<file path="src/rtl/ram_arbiter.sv">
// ram_arbiter
//   Shares one single-port synchronous RAM between an instruction-fetch read
//   port and a data read/write port. Data requests normally win; a fetch that
//   has been denied STARVE_LIMIT consecutive cycles wins the next contention.
//   Grants are combinational so a winning request is accepted the cycle it
//   first appears. Read data returns one cycle after acceptance, steered to
//   the requester by a small read-return state register.
//
// Ports
//   clk, reset_n                   clock, asynchronous active-low reset
//   if_req / if_address            fetch read request and address
//   if_ready / if_valid / if_data  fetch accept, read-return strobe, read data
//   mem_req / mem_wren             data request, 1 = write
//   mem_address / mem_write_data   data address and write data
//   mem_ready / mem_valid          data accept, read-return strobe
//   mem_data                       data read result
//   ram_address / ram_write_data   RAM address and write data
//   ram_wren / ram_data            RAM write strobe, RAM read data (1-cycle)
module ram_arbiter #(
   parameter int ADDR_WIDTH   = 15,
   parameter int STARVE_LIMIT = 4
) (
   input  logic                  clk,
   input  logic                  reset_n,
   input  logic                  if_req,
   input  logic [ADDR_WIDTH-1:0] if_address,
   output logic                  if_ready,
   output logic                  if_valid,
   output logic [31:0]           if_data,
   input  logic                  mem_req,
   input  logic                  mem_wren,
   input  logic [ADDR_WIDTH-1:0] mem_address,
   input  logic [31:0]           mem_write_data,
   output logic                  mem_ready,
   output logic                  mem_valid,
   output logic [31:0]           mem_data,
   output logic [ADDR_WIDTH-1:0] ram_address,
   output logic [31:0]           ram_write_data,
   output logic                  ram_wren,
   input  logic [31:0]           ram_data
);

   typedef enum logic [1:0] {
      NONE   = 2'd0,
      IF_RD  = 2'd1,
      MEM_RD = 2'd2
   } rd_state_t;

   localparam logic [3:0] STARVE_MAX = 4'(STARVE_LIMIT);

   rd_state_t             rd_state_p1;
   logic [3:0]            starve_cnt;
   logic [ADDR_WIDTH-1:0] addr_hold_p1;
   logic                  fetch_win;
   logic                  if_grant;
   logic                  mem_grant;

   // Stage p0: combinational arbitration on the live requests.
   // Grants are forced low while reset is held so nothing reaches the RAM.
   always_comb begin
      fetch_win = if_req && (!mem_req || (starve_cnt == STARVE_MAX));
      if_grant  = reset_n && fetch_win;
      mem_grant = reset_n && mem_req && !fetch_win;
   end

   assign if_ready       = if_grant;
   assign mem_ready      = mem_grant;
   assign ram_wren       = mem_grant && mem_wren;
   assign ram_write_data = mem_write_data;

   // With no winner the RAM keeps seeing the previous address.
   always_comb begin
      ram_address = addr_hold_p1;
      if (if_grant)
         ram_address = if_address;
      else if (mem_grant)
         ram_address = mem_address;
   end

   // Stage p1: read-return state, starvation counter, held address.
   always_ff @(posedge clk or negedge reset_n) begin
      if (!reset_n) begin
         rd_state_p1  <= NONE;
         starve_cnt   <= 4'd0;
         addr_hold_p1 <= '0;
      end else begin
         if (if_grant)
            rd_state_p1 <= IF_RD;
         else if (mem_grant && !mem_wren)
            rd_state_p1 <= MEM_RD;
         else
            rd_state_p1 <= NONE;

         if (if_req && !if_grant)
            starve_cnt <= (starve_cnt == STARVE_MAX) ? starve_cnt : starve_cnt + 4'd1;
         else
            starve_cnt <= 4'd0;

         addr_hold_p1 <= ram_address;
      end
   end

   // Stage p2: RAM output is steered by the state captured at acceptance.
   assign if_valid  = (rd_state_p1 == IF_RD);
   assign mem_valid = (rd_state_p1 == MEM_RD);
   assign if_data   = ram_data;
   assign mem_data  = ram_data;

endmodule

</file>
<file path="config.mk">
export PLATFORM = asap7
export DESIGN_NAME = ram_arbiter
export DESIGN_NICKNAME = d
export VERILOG_FILES = /design/src/rtl/ram_arbiter.sv
export SDC_FILE = /design/constraint.sdc
export NUM_CORES = 1
export LEC_CHECK = 0
export ABC_AREA = 0
export BUFFER_PORTS_ARGS = -buffer_cell BUFx2_ASAP7_75t_R
export CAP_MARGIN = 10
export CORE_ASPECT_RATIO = 1.1
export CORE_MARGIN = 1.2
export CORE_UTILIZATION = 25
export CORNER = BC
export DETAILED_ROUTE_END_ITERATION = 16
export PLACE_DENSITY = 0.65
export SLEW_MARGIN = 15
export SYNTH_ARGS = -nofsm -noshare
export SYNTH_HDL_FRONTEND = slang
export SYNTH_SLANG_ARGS = --single-unit
</file>
<file path="constraint.sdc">
# times in ps, capacitances in fF
create_clock -name clk -period 300 [get_ports clk]
set_input_delay 30 -clock clk [delete_from_list [all_inputs] [get_ports clk]]
set_output_delay 30 -clock clk [all_outputs]
set_load 1 [all_outputs]
</file>
==> reports/metrics.yaml <==
power:
  total_power_mw: 0.245
  power.combinational.fraction: 0.280
  power_density_nw_per_um2: 10600
  p_seq_frac: 0.430
  internal_power_mw: 0.172
  p_sw_frac: 0.300
  vdd.ir_drop.worst_v: 0.00257
  power_leakage_nw: 9.78
  clockPowerShare: 0.290
  sw_pwr_mw: 0.0734
setup_path:
  worstPathMaxFanout: 9
  reg2reg_setup_slack_ps: 98
  r2r_end: "addr_hold_p1[6]"
  critPathArrivalTime_ps: 251
  startpoint: "starve_cnt[0]"
  worst_setup_path_endpoint: "ram_address[6]"
  critPathKind: "flip-flop to output port"
  reg2reg_from: "starve_cnt[0]"
  cp_data_required_time_ps: 270
  setup.worst_path.end_class: "output port"
  r2r_cells: 5
  worst_setup_path_start_kind: "flip-flop"
routing:
  firstDrtPassIters: 2
  m3WireLength_um: 169
  route.top_layer_used: "M6"
  drtAntennaViolNets: 0
  routed-wl-m4_um: 66
  remaining_drc_errors: 0
  finalWirelength_um: 418
  detail_route.iter0.violations: 3
  detailroute.via_count: 1318
  m2_length_um: 152
  vias_per_cell: 5.63
  wl_per_cell_um: 1.79
timing:
  worstMarginPinSlew_ps: 128
  timing.final.hold_violations: 0
  minimum_clock_period_after_layout_ps: 281
  hold-worst-slack_ps: 6.95
  setup_tns_ps: 0
  finalMaxSlewViolations: 0
  fin_ws_ps: 19.4
  grt_setup_unrepaired: "false"
  max_clock_freq_mhz: 3560
  setup_violations: 0
  timing.slew.headroom: 0.601
  fin_worst_skew_ps: 2.58
  layout_worst_path_cycle_share: 0.935
yosys:
  ys_types: 23
  synth-async-reset-ratio: 1.00
  ys_warn_count: 1
  dominantRegCellSynth: "DFFASRHQNx1"
  netlist.top_cell.by_area: "DFFASRHQNx1"
  synth_xor_xnor_area_share: 0.0139
  avgSynthCellArea_um2: 0.127
  synth_compound_area_frac: 0.175
  synth.ff_latch_count: 21
  synth_top_area_frac: 0.344
  synth_seq_area_share: 0.344
  synth.most_common_cell: "BUFx2"
  synthTopCellsByCount: "BUFx2 (97), DFFASRHQNx1 (21), NAND2x1 (16)"
  synth_top_cells_by_area: "DFFASRHQNx1 (34%), BUFx2 (31%), OA221x2 (15%)"
  synth_simple_gate_area_share: 0.119
  main_combinational_cell_family_by_area_after_synthesis: "buffers and inverters"
  netlist_area_um2: 23.2
  syn_inst: 182
  synth_fa_ha_area_frac: 0
cts:
  clock_latency_ps: 35
  worst_setup_hold_path_clk_slew_ps: 29
  ctsLongestPathBuffers: 2
  cts_buffers: 3
  cts_htree_levels: 1
  post_cts_resized: 0
  cts-hold-fix-buffers: 1
  tritoncts: "done"
  clock_sinks: 21
  number_of_post_cts_setup_repair_buffers: 0
  cts_root_buf: "BUFx2"
grt:
  first_global_vias: 1177
  grt_overflow_total: 0
  grt_first_pass_wirelength_um: 627
  grt_start_max_net_pins: 24
  globalRouteTotalUtil: 0.0348
placement:
  numPlacedInstances: 229
  preCtsSetupSlack_ps: 60.8
  dpl_cell_area_um2: 22.6
  place_congestion: 0.500
  io_buffer_count: 54
  dp_hpwl_um: 320
die:
  floorplan.die.height_um: 12.5
  die-area_um2: 145
  core_um2: 88.7
  placement_rows: 36
  chipWidth_um: 11.6
  floorplan.io_pins: 215
  initial_utilization: 0.261
layout:
  area_growth_from_synthesis_to_layout_pct: -0.189
  final_nets: 262
  fin_util: 0.261
  post_layout_nonfiller_instances: 234
  share_of_cells_above_drive_strength_1: 0.543
  num_antenna_cells: 0
  fill_cells: 404
  stdcell_area_um2: 23.1
flow_run:
  max-cap-violations: 0
run_status:
  outcome: "finished clean"
hold_path:
  holdCritPathClass: "input pin to asynchronous set/reset pin"
==> layout make-up <==
type	count	area, um2	share of cell area
inverters	8	0.365	0.0158
well taps	72	2.10	0.0909
repair buffers	57	4.18	0.181
flip-flops and latches	21	7.96	0.344
multi-input cells	51	7.13	0.309
tie cells	21	0.919	0.0397
clock buffers	4	0.452	0.0196
==> critical path, stage by stage (launching register included) <==
cell         delay [ps]
DFFASRHQNx1          64
NAND2x2               9
OA31x2               18
OR3x1                42
BUFx3                31
OA221x2              32
BUFx2                15
==> per-layer routing <==
layer | vias up | GRT usage
M7 | - | 0
M6 | 0 | 0.00604
M5 | 37 | 0.00814
M4 | 138 | 0.0247
M3 | 86 | 0.0595
M2 | 625 | 0.0758
M1 | 432 | -
==> power by group through the flow <==
stage	combinational (mW)	clock (mW)	sequential (mW)
after global placement	0.0687	0	0.108
after floorplan	0.0716	0	0.108
after global routing	0.0729	0.0755	0.106
after CTS	0.0697	0.0733	0.106
after detailed placement	0.0693	0	0.108
final	0.0686	0.0711	0.105
==> sequential cells by signal, indices dropped and copies added (netlist names) <==
signal / count
addr_hold_p1: 15
starve_cnt: 4
rd_state_p1: 2
==> kinds of logic (layout without fill, tap and decap cells) <==
group | Yosys count | after routing
AND/OR/NAND/NOR | 30 | 30
AO/OA/AOI/OAI | 19 | 19
flip-flops | 21 | 21
other | 1 | 21
buffers and inverters | 109 | 69
XOR/XNOR | 2 | 2
==> how the worst min path moves through the flow <==
stage                   from          endpoint  slack [ps]  cells past startpoint
finish               reset_n  addr_hold_p1[10]           7                      2
global route         reset_n  addr_hold_p1[10]           6                      2
CTS                  reset_n  addr_hold_p1[10]           8                      2
detailed placement  mem_wren    rd_state_p1[1]          40                      2
global placement    mem_wren    rd_state_p1[1]          39                      2
floorplan            reset_n   addr_hold_p1[0]          13                      0
==> placed cells by master (no fill, tap or decap), types with 2 or more instances in the layout <==
cell         instances
OR3x1                2
OAI21x1              2
NAND2x1             16
NOR2x1               2
OA221x2             15
DFFASRHQNx1         21
BUFx3                2
INVx1                7
TIEHIx1             21
AND2x2               4
AND3x1               2
BUFx2               58
No activity file was read; power rests on OpenSTA's default activity.
